### src/rtl/led_trail_chaser_if.sv
// Control inputs and display outputs of the LED trail chaser.
// The chaser itself takes the slave side.
interface led_trail_chaser_if #(
    parameter int NSEG  = 7,
    parameter int IDX_W = 3
);
    logic [2:0]       speed;
    logic             dir;
    logic [1:0]       mode;
    logic             tail_en;
    logic             pause;
    logic [NSEG-1:0]  seg_out;
    logic [IDX_W-1:0] head_idx;
    logic             step_pulse;

    modport master (output speed, dir, mode, tail_en, pause,
                    input  seg_out, head_idx, step_pulse);
    modport slave  (input  speed, dir, mode, tail_en, pause,
                    output seg_out, head_idx, step_pulse);
endinterface

### src/rtl/led_trail_chaser.sv
// Multi-channel LED chaser: a full-brightness head walks the channels in one of
// four patterns, leaving an optional PWM-faded trail behind it.
module led_trail_chaser_chan #(
    parameter int FADE_W = 4
) (
    input  logic              clk,
    input  logic              reset,
    input  logic              is_head_i,
    input  logic              tail_en_i,
    input  logic              fade_tick_i,
    input  logic [FADE_W-1:0] slice_i,
    output logic              lit_o
);
    logic [FADE_W-1:0] bright_q, bright_d;
    logic              lit_q;

    always_comb begin
        bright_d = bright_q;
        if (is_head_i)
            bright_d = '1;
        else if (!tail_en_i)
            bright_d = '0;
        else if (fade_tick_i && bright_q != '0)
            bright_d = bright_q - FADE_W'(1);
    end

    always_ff @(posedge clk) begin
        if (reset) begin
            bright_q <= '0;
            lit_q    <= 1'b0;
        end else begin
            bright_q <= bright_d;
            lit_q    <= bright_q > slice_i;
        end
    end

    assign lit_o = lit_q;
endmodule

module led_trail_chaser #(
    parameter int NSEG       = 7,
    parameter int FADE_W     = 4,
    parameter int PWM_W      = 4,
    parameter int STEP_SHIFT = 4,
    parameter int FADE_DIV_W = 2,
    parameter int ACTIVE_LOW = 1,
    parameter int IDX_W      = 3
) (
    input logic               clk,
    input logic               reset,
    led_trail_chaser_if.slave io
);
    localparam int POS_W = (IDX_W > 3) ? IDX_W : 3;
    localparam int CNT_W = STEP_SHIFT + 4;
    localparam logic [1:0] MODE_WRAP   = 2'd0;
    localparam logic [1:0] MODE_BOUNCE = 2'd1;
    localparam logic [1:0] MODE_FIG8   = 2'd2;
    localparam logic [POS_W-1:0] POS_LAST = POS_W'(NSEG - 1);

    // Input copies are deliberately not reset so a held mode does not look
    // like a mode change on reset release.
    logic [2:0] speed_q;
    logic [1:0] mode_q, mode_prev_q;
    logic       dir_q, tail_en_q, pause_q;

    always_ff @(posedge clk) begin
        speed_q     <= io.speed;
        dir_q       <= io.dir;
        mode_q      <= io.mode;
        mode_prev_q <= mode_q;
        tail_en_q   <= io.tail_en;
        pause_q     <= io.pause;
    end

    logic [CNT_W-1:0]      cnt_q, cnt_d, cnt_term;
    logic [POS_W-1:0]      pos_q, pos_d;
    logic                  up_q, up_d;
    logic [PWM_W-1:0]      pwm_q;
    logic [FADE_DIV_W-1:0] fdiv_q;
    logic [IDX_W-1:0]      head, head_idx_q;
    logic                  step_pulse_q, step, chg, fade_tick;
    logic [1:0]            eff_mode;
    logic [2:0]            fig_nxt;

    assign cnt_term  = ((CNT_W'(speed_q) + CNT_W'(1)) << STEP_SHIFT) - CNT_W'(1);
    assign step      = !pause_q && (cnt_q == cnt_term);
    assign chg       = mode_q != mode_prev_q;
    assign fade_tick = (&pwm_q) && (&fdiv_q);
    assign eff_mode  = (mode_q == MODE_FIG8 && NSEG < 7) ? MODE_WRAP : mode_q;
    assign fig_nxt   = dir_q ? pos_q[2:0] + 3'd1 : pos_q[2:0] - 3'd1;

    always_comb begin
        pos_d = pos_q;
        up_d  = up_q;
        cnt_d = cnt_q;
        if (chg) begin
            pos_d = '0;
            up_d  = 1'b1;
            cnt_d = '0;
        end else if (!pause_q) begin
            cnt_d = step ? '0 : cnt_q + CNT_W'(1);
            if (step) begin
                case (eff_mode)
                    MODE_WRAP: begin
                        if (dir_q) pos_d = (pos_q == POS_LAST) ? '0 : pos_q + POS_W'(1);
                        else       pos_d = (pos_q == '0) ? POS_LAST : pos_q - POS_W'(1);
                    end
                    MODE_BOUNCE: begin
                        if (up_q) begin
                            if (pos_q == POS_LAST) begin
                                pos_d = POS_LAST - POS_W'(1);
                                up_d  = 1'b0;
                            end else
                                pos_d = pos_q + POS_W'(1);
                        end else begin
                            if (pos_q == '0) begin
                                pos_d = POS_W'(1);
                                up_d  = 1'b1;
                            end else
                                pos_d = pos_q - POS_W'(1);
                        end
                    end
                    MODE_FIG8: pos_d = POS_W'(fig_nxt);
                    default:   pos_d = pos_q;
                endcase
            end
        end
    end

    // Figure-8 walks an 8-step index that visits the middle channel twice.
    always_comb begin
        head = IDX_W'(pos_q);
        if (eff_mode == MODE_FIG8) begin
            case (pos_q[2:0])
                3'd0:    head = IDX_W'(0);
                3'd1:    head = IDX_W'(1);
                3'd2:    head = IDX_W'(6);
                3'd3:    head = IDX_W'(4);
                3'd4:    head = IDX_W'(3);
                3'd5:    head = IDX_W'(2);
                3'd6:    head = IDX_W'(6);
                default: head = IDX_W'(5);
            endcase
        end
    end

    always_ff @(posedge clk) begin
        if (reset) begin
            cnt_q        <= '0;
            pos_q        <= '0;
            up_q         <= 1'b1;
            pwm_q        <= '0;
            fdiv_q       <= '0;
            head_idx_q   <= '0;
            step_pulse_q <= 1'b0;
        end else begin
            cnt_q        <= cnt_d;
            pos_q        <= pos_d;
            up_q         <= up_d;
            pwm_q        <= pwm_q + PWM_W'(1);
            if (&pwm_q)
                fdiv_q   <= fdiv_q + FADE_DIV_W'(1);
            head_idx_q   <= head;
            step_pulse_q <= step && !chg;
        end
    end

    logic [NSEG-1:0] lit;

    for (genvar i = 0; i < NSEG; i++) begin : g_chan
        led_trail_chaser_chan #(.FADE_W(FADE_W)) u_chan (
            .clk         (clk),
            .reset       (reset),
            .is_head_i   (head == IDX_W'(i)),
            .tail_en_i   (tail_en_q),
            .fade_tick_i (fade_tick),
            .slice_i     (pwm_q[PWM_W-1 -: FADE_W]),
            .lit_o       (lit[i])
        );
    end

    assign io.seg_out    = (ACTIVE_LOW != 0) ? ~lit : lit;
    assign io.head_idx   = head_idx_q;
    assign io.step_pulse = step_pulse_q;
endmodule

### src/flat_wrapper.sv
// flat-port wrapper written by rule: the top's interface ports become plain ports
module led_trail_chaser_flat 
#(
    parameter int NSEG       = 7,
    parameter int FADE_W     = 4,
    parameter int PWM_W      = 4,
    parameter int STEP_SHIFT = 4,
    parameter int FADE_DIV_W = 2,
    parameter int ACTIVE_LOW = 1,
    parameter int IDX_W      = 3
)
  (clk, reset, io_speed, io_dir, io_mode, io_tail_en, io_pause, io_seg_out, io_head_idx, io_step_pulse);
  led_trail_chaser_if #(.NSEG(NSEG), .IDX_W(IDX_W)) io_i ();
  input logic clk;
  input logic reset;
  input wire logic [$bits(io_i.speed)-1:0] io_speed;
  input wire logic [$bits(io_i.dir)-1:0] io_dir;
  input wire logic [$bits(io_i.mode)-1:0] io_mode;
  input wire logic [$bits(io_i.tail_en)-1:0] io_tail_en;
  input wire logic [$bits(io_i.pause)-1:0] io_pause;
  output wire logic [$bits(io_i.seg_out)-1:0] io_seg_out;
  output wire logic [$bits(io_i.head_idx)-1:0] io_head_idx;
  output wire logic [$bits(io_i.step_pulse)-1:0] io_step_pulse;
  assign io_i.speed = io_speed;
  assign io_i.dir = io_dir;
  assign io_i.mode = io_mode;
  assign io_i.tail_en = io_tail_en;
  assign io_i.pause = io_pause;
  assign io_seg_out = io_i.seg_out;
  assign io_head_idx = io_i.head_idx;
  assign io_step_pulse = io_i.step_pulse;
  led_trail_chaser #(.NSEG(NSEG), .FADE_W(FADE_W), .PWM_W(PWM_W), .STEP_SHIFT(STEP_SHIFT), .FADE_DIV_W(FADE_DIV_W), .ACTIVE_LOW(ACTIVE_LOW), .IDX_W(IDX_W)) u_core (.clk(clk), .reset(reset), .io(io_i));
endmodule
### config.mk
export PLATFORM = asap7
export DESIGN_NAME = led_trail_chaser_flat
export DESIGN_NICKNAME = d
export VERILOG_FILES = /design/src/rtl/led_trail_chaser_if.sv /design/src/rtl/led_trail_chaser.sv /design/src/flat_wrapper.sv
export SDC_FILE = /design/constraint.sdc
export NUM_CORES = 1
export LEC_CHECK = 0
export BUFFER_PORTS_ARGS = -buffer_cell BUFx2_ASAP7_75t_R
export CAP_MARGIN = 0
export CORE_ASPECT_RATIO = 1.1
export CORE_MARGIN = 2
export CORE_UTILIZATION = 40
export CORNER = TC
export CTS_BUF_LIST = BUFx4_ASAP7_75t_R BUFx8_ASAP7_75t_R
export DETAILED_ROUTE_END_ITERATION = 10
export PLACE_DENSITY = 0.6
export SYNTH_ARGS = -nofsm -noshare
export SYNTH_HDL_FRONTEND = slang
export SYNTH_HIERARCHICAL = 1
export SYNTH_MINIMUM_KEEP_SIZE = 0
export SYNTH_SLANG_ARGS = --single-unit
### constraint.sdc
# times in ps, capacitances in fF
create_clock -name clk -period 410 [get_ports clk]
set_input_delay 41 -clock clk [delete_from_list [all_inputs] [get_ports clk]]
set_output_delay 41 -clock clk [all_outputs]
set_load 5 [all_outputs]
==> flow_summary.ini, run 1 <==
[placed_design]
place_area_sq_um = 55.59
dp_hpwl_microns = 619.6
io_buffers = 20
gp_congestion = 0.5171

[yosys]
syn_area_per_cell_sq_um = 0.1284
syn-num-nets = 417
synth_seq_area_share_pct = 37.38
yosysWarnings = 40
yosysTopAreaCellShare_pct = 37.38
synthTopCellsByArea = DFFHQNx1, OA21x2, AND3x1
yosys.area.top_type = DFFHQNx1
synth_cell_types = 34
ys_ff_latch = 67
syn-cell-area_sq_um = 52.27
synthCells = 407

[hold_path]
hold_depth = 3
min_from = io_speed[0]
whs_endpoint = u_core/speed_q[0]
hp-class = input port to register

[drt]
viasPerCell = 6.389
dr_wl_m3_microns = 462
m2_length_microns = 355
wl_per_cell_microns = 1.665
drc_errors = 0
drtAntennaViolNets = 0
routed_wl_microns = 899
dr.pass1.iters = 4
vias = 3450
highest_layer = M5
drtIter0Drc = 49
m4WireLength_microns = 61

[sta]
fin_hold_ws_ps = 9.507
slew_viol_final = 0
tightest_slew_ps = 199.5
fmax_ghz = 2.914
final-hold-violation-count = 0
grt_setup_unrepaired = false
finalClockSkew_ps = 4.421
tns_ps = 0
period_share_pct = 83.69
setup_viol_count_final = 0
fin_crit_ps = 343.1
maxSlewHeadroom_pct = 37.64

[critical_path]
worstPathMaxFanout = 28
crit_arrival_ps = 395
critical_path.endpoint_type = register
regToRegStartpoint = u_core/pwm_q[0]
start_kind = register
path_class = register to register
slowest_delay_ps = 64
critical_path.slowest_cell = DFFHQNx1
worstReg2RegEnd = u_core/g_chan[5].u_chan/bright_q[2]
crit_chain = OR3x1, OR3x1, NOR2x1, BUFx3, AND3x4, AND3x1, OA21x2, OA21x2
crit_required_ps = 462
reg2reg_slack_ps = 67
ff2ff_path_depth = 8

[clock_network]
postCtsSetupRepairBufs = 0
root_buffer = BUFx4
cts_max_level = 3
path_clk_slew_ps = 24
numCtsBuffers = 9
cts.sinks = 67
insertion_delay_ps = 64
clockBufferDepth = 2
cts_tree = done
cts_resized = 0

[floorplan]
fp-row-count = 43
pin_count = 21
start_util_pct = 41.69
coreArea_sq_um = 125.4
die_x_microns = 14.90
dieArea_sq_um = 238.2
fp.dieH_microns = 15.99

[cells_and_area]
final_util_pct = 46.52
multi_input_area_sq_um = 29.44
nets = 459
antenna_cells = 0
seq_area_sq_um = 19.54
num-fill-cells = 631
final_area_sq_um = 58.33
syn2layout_area_growth_pct = 11.60
drive_gt1_share_pct = 42.51

[grt]
grtUsageTotal_pct = 4.677
grt_max_degree = 29
overflow = 0
grt_pass1_vias = 3254
grt_pass1_wl_microns = 1471

[power]
p_per_area_mw_per_mm2 = 6062
ir_drop_mv = 3.082
leakagePower_nw = 57.45
power_mw = 0.3536

[run]
drv_cap = 0

[outcome]
status = completed
-- cell usage after synthesis, drive strengths merged --
cell,n
AND2,26
OR3,11
AO221,8
OR2,16
INV,56
AO32,4
MAJ,14
XOR2,6
OR5,1
DFFHQN,67
OA22,1
OAI21,5
OR4,3
NAND3,1
NAND2,23
BUF,6
OA21,47
AO21,20
XNOR2,7
AND3,35
AOI21,16
AND4,2
OA211,10
NOR2,21
OAI22,1
-- worst max-delay path, delay by kind of cell, from the launching register on --
family | cells | cell delay [ps]
AO/OA/AOI/OAI | 2 | 42
buffers and inverters | 1 | 48
flip-flops | 1 | 64
AND/OR/NAND/NOR | 5 | 167
-- cell usage in the layout (no fill, tap or decap) --
cell type	instances
XNOR2x2	5
INVx2	5
OR3x1	11
OAI21x1	5
AO21x1	20
BUFx3	1
BUFx8	1
BUFx2	36
NAND2x1	22
AND3x4	8
XNOR2x1	2
AOI21x1	16
BUFx4	9
OAI22x1	1
AND3x1	27
OA211x2	10
DFFHQNx1	67
NAND3x1	1
AO221x1	8
OR5x1	1
XOR2x2	6
INVx3	1
NAND2x2	1
OR2x2	16
OA21x2	47
AND4x1	1
OR4x1	3
AND4x2	1
INVx1	51
AND2x2	25
OA22x2	1
NOR2x1	21
INVx4	4
MAJx2	14
INVx5	1
AND2x4	1
AO32x1	4
-- kinds of logic after synthesis --
family | after synthesis | synth area share [%]
xor+xnor | 13 | 4.045
compound gates | 112 | 23.12
flops | 67 | 37.38
buf+inv | 62 | 6.304
fa+ha+maj | 14 | 3.515
simple gates | 139 | 25.63
-- where the power goes --
group | leakage, nW | switching (mW) | internal (mW)
clock network | 1.85 | 0.0754 | 0.0537
registers | 14.8 | 0.00376 | 0.194
logic | 40.8 | 0.0142 | 0.0127
total | 57.4 | 0.0934 | 0.260
-- how the worst max path moves through the flow --
stage,start,endpoint,slack [ps],depth (start not counted)
after floorplan,u_core/pwm_q[0],u_core/g_chan[6].u_chan/bright_q[2],35,7
after global placement,u_core/pwm_q[0],u_core/g_chan[1].u_chan/bright_q[2],73,8
after detailed placement,u_core/pwm_q[0],u_core/g_chan[1].u_chan/bright_q[2],69,8
after CTS,u_core/pwm_q[0],u_core/g_chan[5].u_chan/bright_q[2],71,8
after global routing,u_core/pwm_q[0],u_core/g_chan[5].u_chan/bright_q[2],58,8
final,u_core/pwm_q[0],u_core/g_chan[5].u_chan/bright_q[2],67,8
-- metal layers --
layer | vias to the layer above | track usage [%]
M7 | - | 0
M6 | 0 | 0
M5 | 0 | 1.505
M4 | 20 | 2.025
M3 | 117 | 9.764
M2 | 1849 | 9.371
M1 | 1464 | -
-- flip-flops by register name (all words and copies together) (netlist names) --
| signal | cells |
|---|---|
| u_core/g_chan.u_chan/bright_q | 28 |
| u_core/cnt_q | 8 |
| u_core/g_chan.u_chan/lit_o | 7 |
| u_core/pwm_q | 4 |
| u_core/io.head_idx | 3 |
| u_core/pos_q | 3 |
| u_core/speed_q | 3 |
| u_core/eff_mode | 2 |
| u_core/fdiv_q | 2 |
| u_core/mode_prev_q | 2 |
| u_core/dir_q | 1 |
| u_core/io.step_pulse | 1 |
| u_core/pause_q | 1 |
| u_core/tail_en_q | 1 |
| u_core/up_q | 1 |
-- repair_timing --
action	in CTS	in global routing
hold buffers	16	0
endpoints found under the hold margin	8	0
setup endpoints to repair	0	0
-- through the flow --
| step | instances | setup slack [ps] |
|---|---|---|
| 2_1_floorplan | 407 | 35.10 |
| 3_3_place_gp | 508 | 73.03 |
| 3_5_place_dp | 508 | 69.24 |
| 4_1_cts | 540 | 70.50 |
| 5_1_grt | 540 | 57.74 |
| 6_report | 540 | 66.86 |
-- cell type report --
cell class,count,share of cell area [%]
clock buffers,10,1.875
clock inverters,6,0.8248
inverters,56,4.399
multi-input cells,278,50.46
flip-flops and latches,67,33.49
well taps,86,4.299
repair buffers,37,4.649
No activity file was read; power rests on OpenSTA's default activity.
==> inputs of run 2 (changes only) <==
Settings changed: ABC_AREA set to 1.
Clock period 410 ps to 353 ps, I/O delays scaled along.
==> run 2 against run 1 <==
Effect of this change: sequential power rose by 18%; hold slack got worse by 3.9 ps; largest cell class unchanged; highest routed layer unchanged; maximum frequency rose by 13%; wire length rose by 18%; area after synthesis rose by 25%; combinational power rose by 130%; sequential cell count did not move; die area rose by 18%.
==> flow_summary.ini, run 2 <==
[outcome]
status = completed

[clock_network]
holdBufCountCts = 16
path_clk_slew_ps = 22
cts_resized = 0
cts_tree = done
root_buffer = BUFx4
cts_max_level = 3
insertion_delay_ps = 63
numCtsBuffers = 9
cts.sinks = 67
postCtsSetupRepairBufs = 0
clockBufferDepth = 2

[drt]
wl_per_cell_microns = 1.562
routed_wl_microns = 1062
m4WireLength_microns = 63
vias = 4170
viasPerCell = 6.132
dr_wl_m3_microns = 539
dr.pass1.iters = 4
m2_length_microns = 442
drc_errors = 0
drtAntennaViolNets = 0
drtIter0Drc = 52
highest_layer = M5

[yosys]
yosysWarnings = 40
synthArstFlopShare_pct = 0
synth_seq_area_share_pct = 29.99
synthCells = 542
yosys.area.top_type = DFFHQNx1
syn-num-nets = 552
yosysTopAreaCellShare_pct = 29.99
synthTopCellsByArea = DFFHQNx1, AOI21x1, NAND3x1
syn_area_per_cell_sq_um = 0.1202
synth.most_common_cell = INVx1
synthFlopType = DFFHQNx1
synth_cell_types = 32
synth_common_cells = INVx1, AOI21x1, DFFHQNx1, NAND2x1, NAND3x1
syn-cell-area_sq_um = 65.14
ys_ff_latch = 67

[cells_and_area]
mostFrequentLayoutCells = INVx1, AOI21x1, DFFHQNx1
nets = 590
drive_gt1_share_pct = 25.86
syn2layout_area_growth_pct = 9.580
seq_area_sq_um = 19.54
largest_register_ffs = 28
num-fill-cells = 811
top_register = u_core/g_chan.u_chan/bright_q
antenna_cells = 0
final_common_cell = INVx1
final_area_sq_um = 71.38
multi_input_area_sq_um = 37.92

[grt]
grtUsageTotal_pct = 4.847
grt_pass1_wl_microns = 1826
grt_max_degree = 38
overflow = 0
grt_pass1_vias = 4138

[floorplan]
pin_count = 21
dieArea_sq_um = 281.0
die_x_microns = 16.17
fp-row-count = 48
coreArea_sq_um = 156.8
fp.dieH_microns = 17.38
start_util_pct = 41.55

[hold_path]
hold_depth = 3
hp-class = input port to register

[sta]
fmax_ghz = 3.285
fin_crit_ps = 304.4
maxSlewHeadroom_pct = 46.26
tns_ps = 0
grt_setup_unrepaired = false
tightest_slew_ps = 172.0
period_share_pct = 86.22
finalClockSkew_ps = 3.674
final-hold-violation-count = 0
setup_viol_count_final = 0
slew_viol_final = 0

[power]
p_per_area_mw_per_mm2 = 6311
leakagePower_nw = 61.39
ir_drop_mv = 1.502

[critical_path]
crit_arrival_ps = 351
path_class = register to register
reg2reg_slack_ps = 49
critical_path.endpoint_type = register
start_kind = register
crit_required_ps = 400
ff2ff_path_depth = 9
worstPathMaxFanout = 15

[run]
drv_cap = 0

[placed_design]
gp_congestion = 0.5216
place_area_sq_um = 68.61
io_buffers = 20
dp_hpwl_microns = 802.9
run 2: area by class of cell:
class                           instances  share of cell area (%)
Clock buffer                           13                   2.063
Multi-Input combinational cell        330                   53.13
Sequential cell                        67                   27.37
Tap cell                               96                   3.922
Inverter                              128                   8.599
Timing Repair Buffer                   44                   4.739
Clock inverter                          2                  0.1838
run 2: worst paths after layout:
path	endpoint	startpoint
worst min register to register	u_core/fdiv_q[1]	u_core/fdiv_q[1]
worst max register to register	u_core/g_chan[6].u_chan/bright_q[2]	u_core/pwm_q[1]
worst min-delay path	u_core/speed_q[2]	io_speed[2]
worst max-delay path	u_core/g_chan[6].u_chan/bright_q[2]	u_core/pwm_q[1]
run 2: critical path: stages (launching register included):
cell and delay, ps:
DFFHQNx1 64, NOR2x1 24, INVx1 18, OR4x1 49, NOR2x1 19, BUFx3 39
INVx1 18, AOI21x1 25, AOI21x1 15, AOI21x1 13
run 2: power by group:
| group | internal (mW) | total, mW | switching (mW) |
|---|---|---|---|
| Combinational | 0.0244 | 0.0612 | 0.0367 |
| Sequential | 0.227 | 0.234 | 0.00673 |
| Clock | 0.0763 | 0.156 | 0.0793 |
run 2: cell families (layout without fill, tap and decap cells):
group / Yosys count / count (layout) / share of synthesized area [%]
flip-flops: 67 / 67 / 29.99
AND/OR/NAND/NOR: 173 / 173 / 29.54
AO/OA/AOI/OAI: 150 / 150 / 26.95
XOR/XNOR: 7 / 7 / 1.723
buffers and inverters: 145 / 187 / 11.79
run 2: per-stage QoR:
stage	std cells	setup WS, ps	hold WS [ps]	power [mW]	util (%)
2_1_floorplan	542	26.10	24.69	0.2945	-
3_3_place_gp	649	59.18	41.01	0.3011	43.77
3_5_place_dp	649	53.34	41.04	0.3016	43.77
4_1_cts	680	47.66	2.394	0.4545	45.54
5_1_grt	680	28.59	1.353	0.4646	45.54
6_report	680	48.63	5.632	0.4505	45.54
run 2: routing by layer:
metal / GRT usage, % / vias to the layer above
M7: 0 / -
M6: 0 / 0
M5: 1.376 / 0
M4: 1.558 / 19
M3: 10.10 / 104
M2: 10.38 / 2263
M1: - / 1784
==> inputs of run 3 (changes only) <==
Settings changed: CORE_ASPECT_RATIO 1.1 to 1.5.
==> run 3 against run 2 <==
Effect of this change: global-route usage barely moved; clock power decreased by 10%; hold slack better by 1.4 ps.
==> flow_summary.ini, run 3 (same netlist as run 2, synthesis figures left out) <==
[outcome]
status = completed

[drt]
m4WireLength_microns = 44
dr.pass1.iters = 3
vias = 4071
highest_layer = M5
routed_wl_microns = 1062
drtAntennaViolNets = 0
m2_length_microns = 406
wl_per_cell_microns = 1.519
viasPerCell = 5.824
drtIter0Drc = 88
drc_errors = 0
dr_wl_m3_microns = 587

[cells_and_area]
drive_gt1_share_pct = 25.98
antenna_cells = 0
largest_register_ffs = 28
nets = 591
final_common_cell = INVx1
syn2layout_area_growth_pct = 10.23
num-fill-cells = 821
top_register = u_core/g_chan.u_chan/bright_q
mostFrequentLayoutCells = INVx1, AOI21x1, DFFHQNx1

[grt]
grtUsageTotal_pct = 4.834
grt_pass1_vias = 4081
grt_pass1_wl_microns = 1839
grt_max_degree = 38
overflow = 0

[power]
p_per_area_mw_per_mm2 = 6070
p_sw_mw = 0.1208
power.share.clock_pct = 32.2
power_mw = 0.4358
ir_drop_mv = 1.549
switching_share_pct = 27.71
power_frac_seq_pct = 53.6
leakagePower_nw = 61.19
pwr-share-comb_pct = 14.2
intPower_mw = 0.3150

[sta]
fin_hold_ws_ps = 7.040
fmax_ghz = 3.235
grt_setup_unrepaired = false
tns_ps = 0
period_share_pct = 87.57
maxSlewHeadroom_pct = 47.13
final-hold-violation-count = 0
worst_slack_ps = 43.89
tightest_slew_ps = 169.2
finalClockSkew_ps = 3.715
fin_crit_ps = 309.1
slew_viol_final = 0
setup_viol_count_final = 0

[placed_design]
dp_hpwl_microns = 821.7
io_buffers = 20
post-place-ws_ps = 52.96
gp_congestion = 0.5555

[floorplan]
start_util_pct = 41.04
fp.dieH_microns = 19.63
coreArea_sq_um = 158.7
fp-row-count = 57
pin_count = 21
dieArea_sq_um = 283.0
die_x_microns = 14.42

[clock_network]
cts_resized = 0
postCtsSetupRepairBufs = 0
insertion_delay_ps = 62
cts.sinks = 67
path_clk_slew_ps = 21
cts_tree = done
cts_max_level = 3
root_buffer = BUFx4
clockBufferDepth = 2
numCtsBuffers = 9

[critical_path]
worstPathMaxFanout = 15
path_class = register to register
crit_arrival_ps = 354
start_kind = register
critical_path.endpoint_type = register
crit_required_ps = 397

[hold_path]
hp-class = input port to register

[run]
drv_cap = 0
## run 3: cell count changes in the layout (fill, tap and decap cells not counted)
cell   delta
BUFx8     -2
BUFx3     +1
INVx2     +1
BUFx4     +1
## run 3: area by class of cell
cell class	instances	area, sq um	share of cell area, %
Clock inverter	3	0.1895	0.2640
Timing Repair Buffer	45	3.470	4.832
Multi-Input combinational cell	330	37.92	52.81
Clock buffer	12	1.225	1.706
Inverter	128	6.138	8.548
Sequential cell	67	19.54	27.21
Tap cell	114	3.324	4.629
## run 3: what timing repair did
item | 4_1_cts | 5_1_grt
setup endpoints to repair | 0 | 0
endpoints found under the hold margin | 8 | 0
hold buffers | 16 | 0
## run 3: path summary, 6_finish.rpt
check / startpoint / to / slack, ps / depth (start not counted)
setup / recovery: u_core/pwm_q[1] / u_core/g_chan[0].u_chan/bright_q[0] / 44 / 9
hold / removal: io_speed[1] / u_core/speed_q[1] / 7 / 3
setup reg to reg: u_core/pwm_q[1] / u_core/g_chan[0].u_chan/bright_q[0] / 44 / 9
hold reg to reg: u_core/fdiv_q[1] / u_core/fdiv_q[1] / 62 / 1
## run 3: power by group through the flow
stage	clock, mW	sequential [mW]	combinational [mW]
after floorplan	0	0.242	0.0524
after global placement	0	0.243	0.0589
after detailed placement	0	0.243	0.0594
after CTS	0.143	0.234	0.0624
after global routing	0.151	0.234	0.0652
final	0.140	0.234	0.0618
## run 3: worst max-delay path, cell delays in order (launching register included)
cell and delay [ps]:
DFFHQNx1 64, NOR2x1 26, INVx1 19, OR4x1 49, NOR2x1 19, BUFx3 38, INVx1 18, AOI21x1 25
AOI21x1 16, AOI21x1 13
## run 3: routing by layer
layer	global-route usage (%)	vias up
M4	1.062	22
M5	1.568	0
M2	9.624	2184
M1	-	1786
M6	0	0
M3	10.94	79
M7	0	-
## run 3: stage by stage
| stage | utilization (%) | cells | cell area (sq um) |
|---|---|---|---|
| 6_report | 45.24 | 699 | 71.81 |
| 3_5_place_dp | 43.61 | 668 | 69.23 |
| 3_3_place_gp | 43.61 | 668 | 69.23 |
| 2_1_floorplan | - | 542 | 65.14 |
| 4_1_cts | 45.24 | 699 | 71.81 |
| 5_1_grt | 45.24 | 699 | 71.81 |
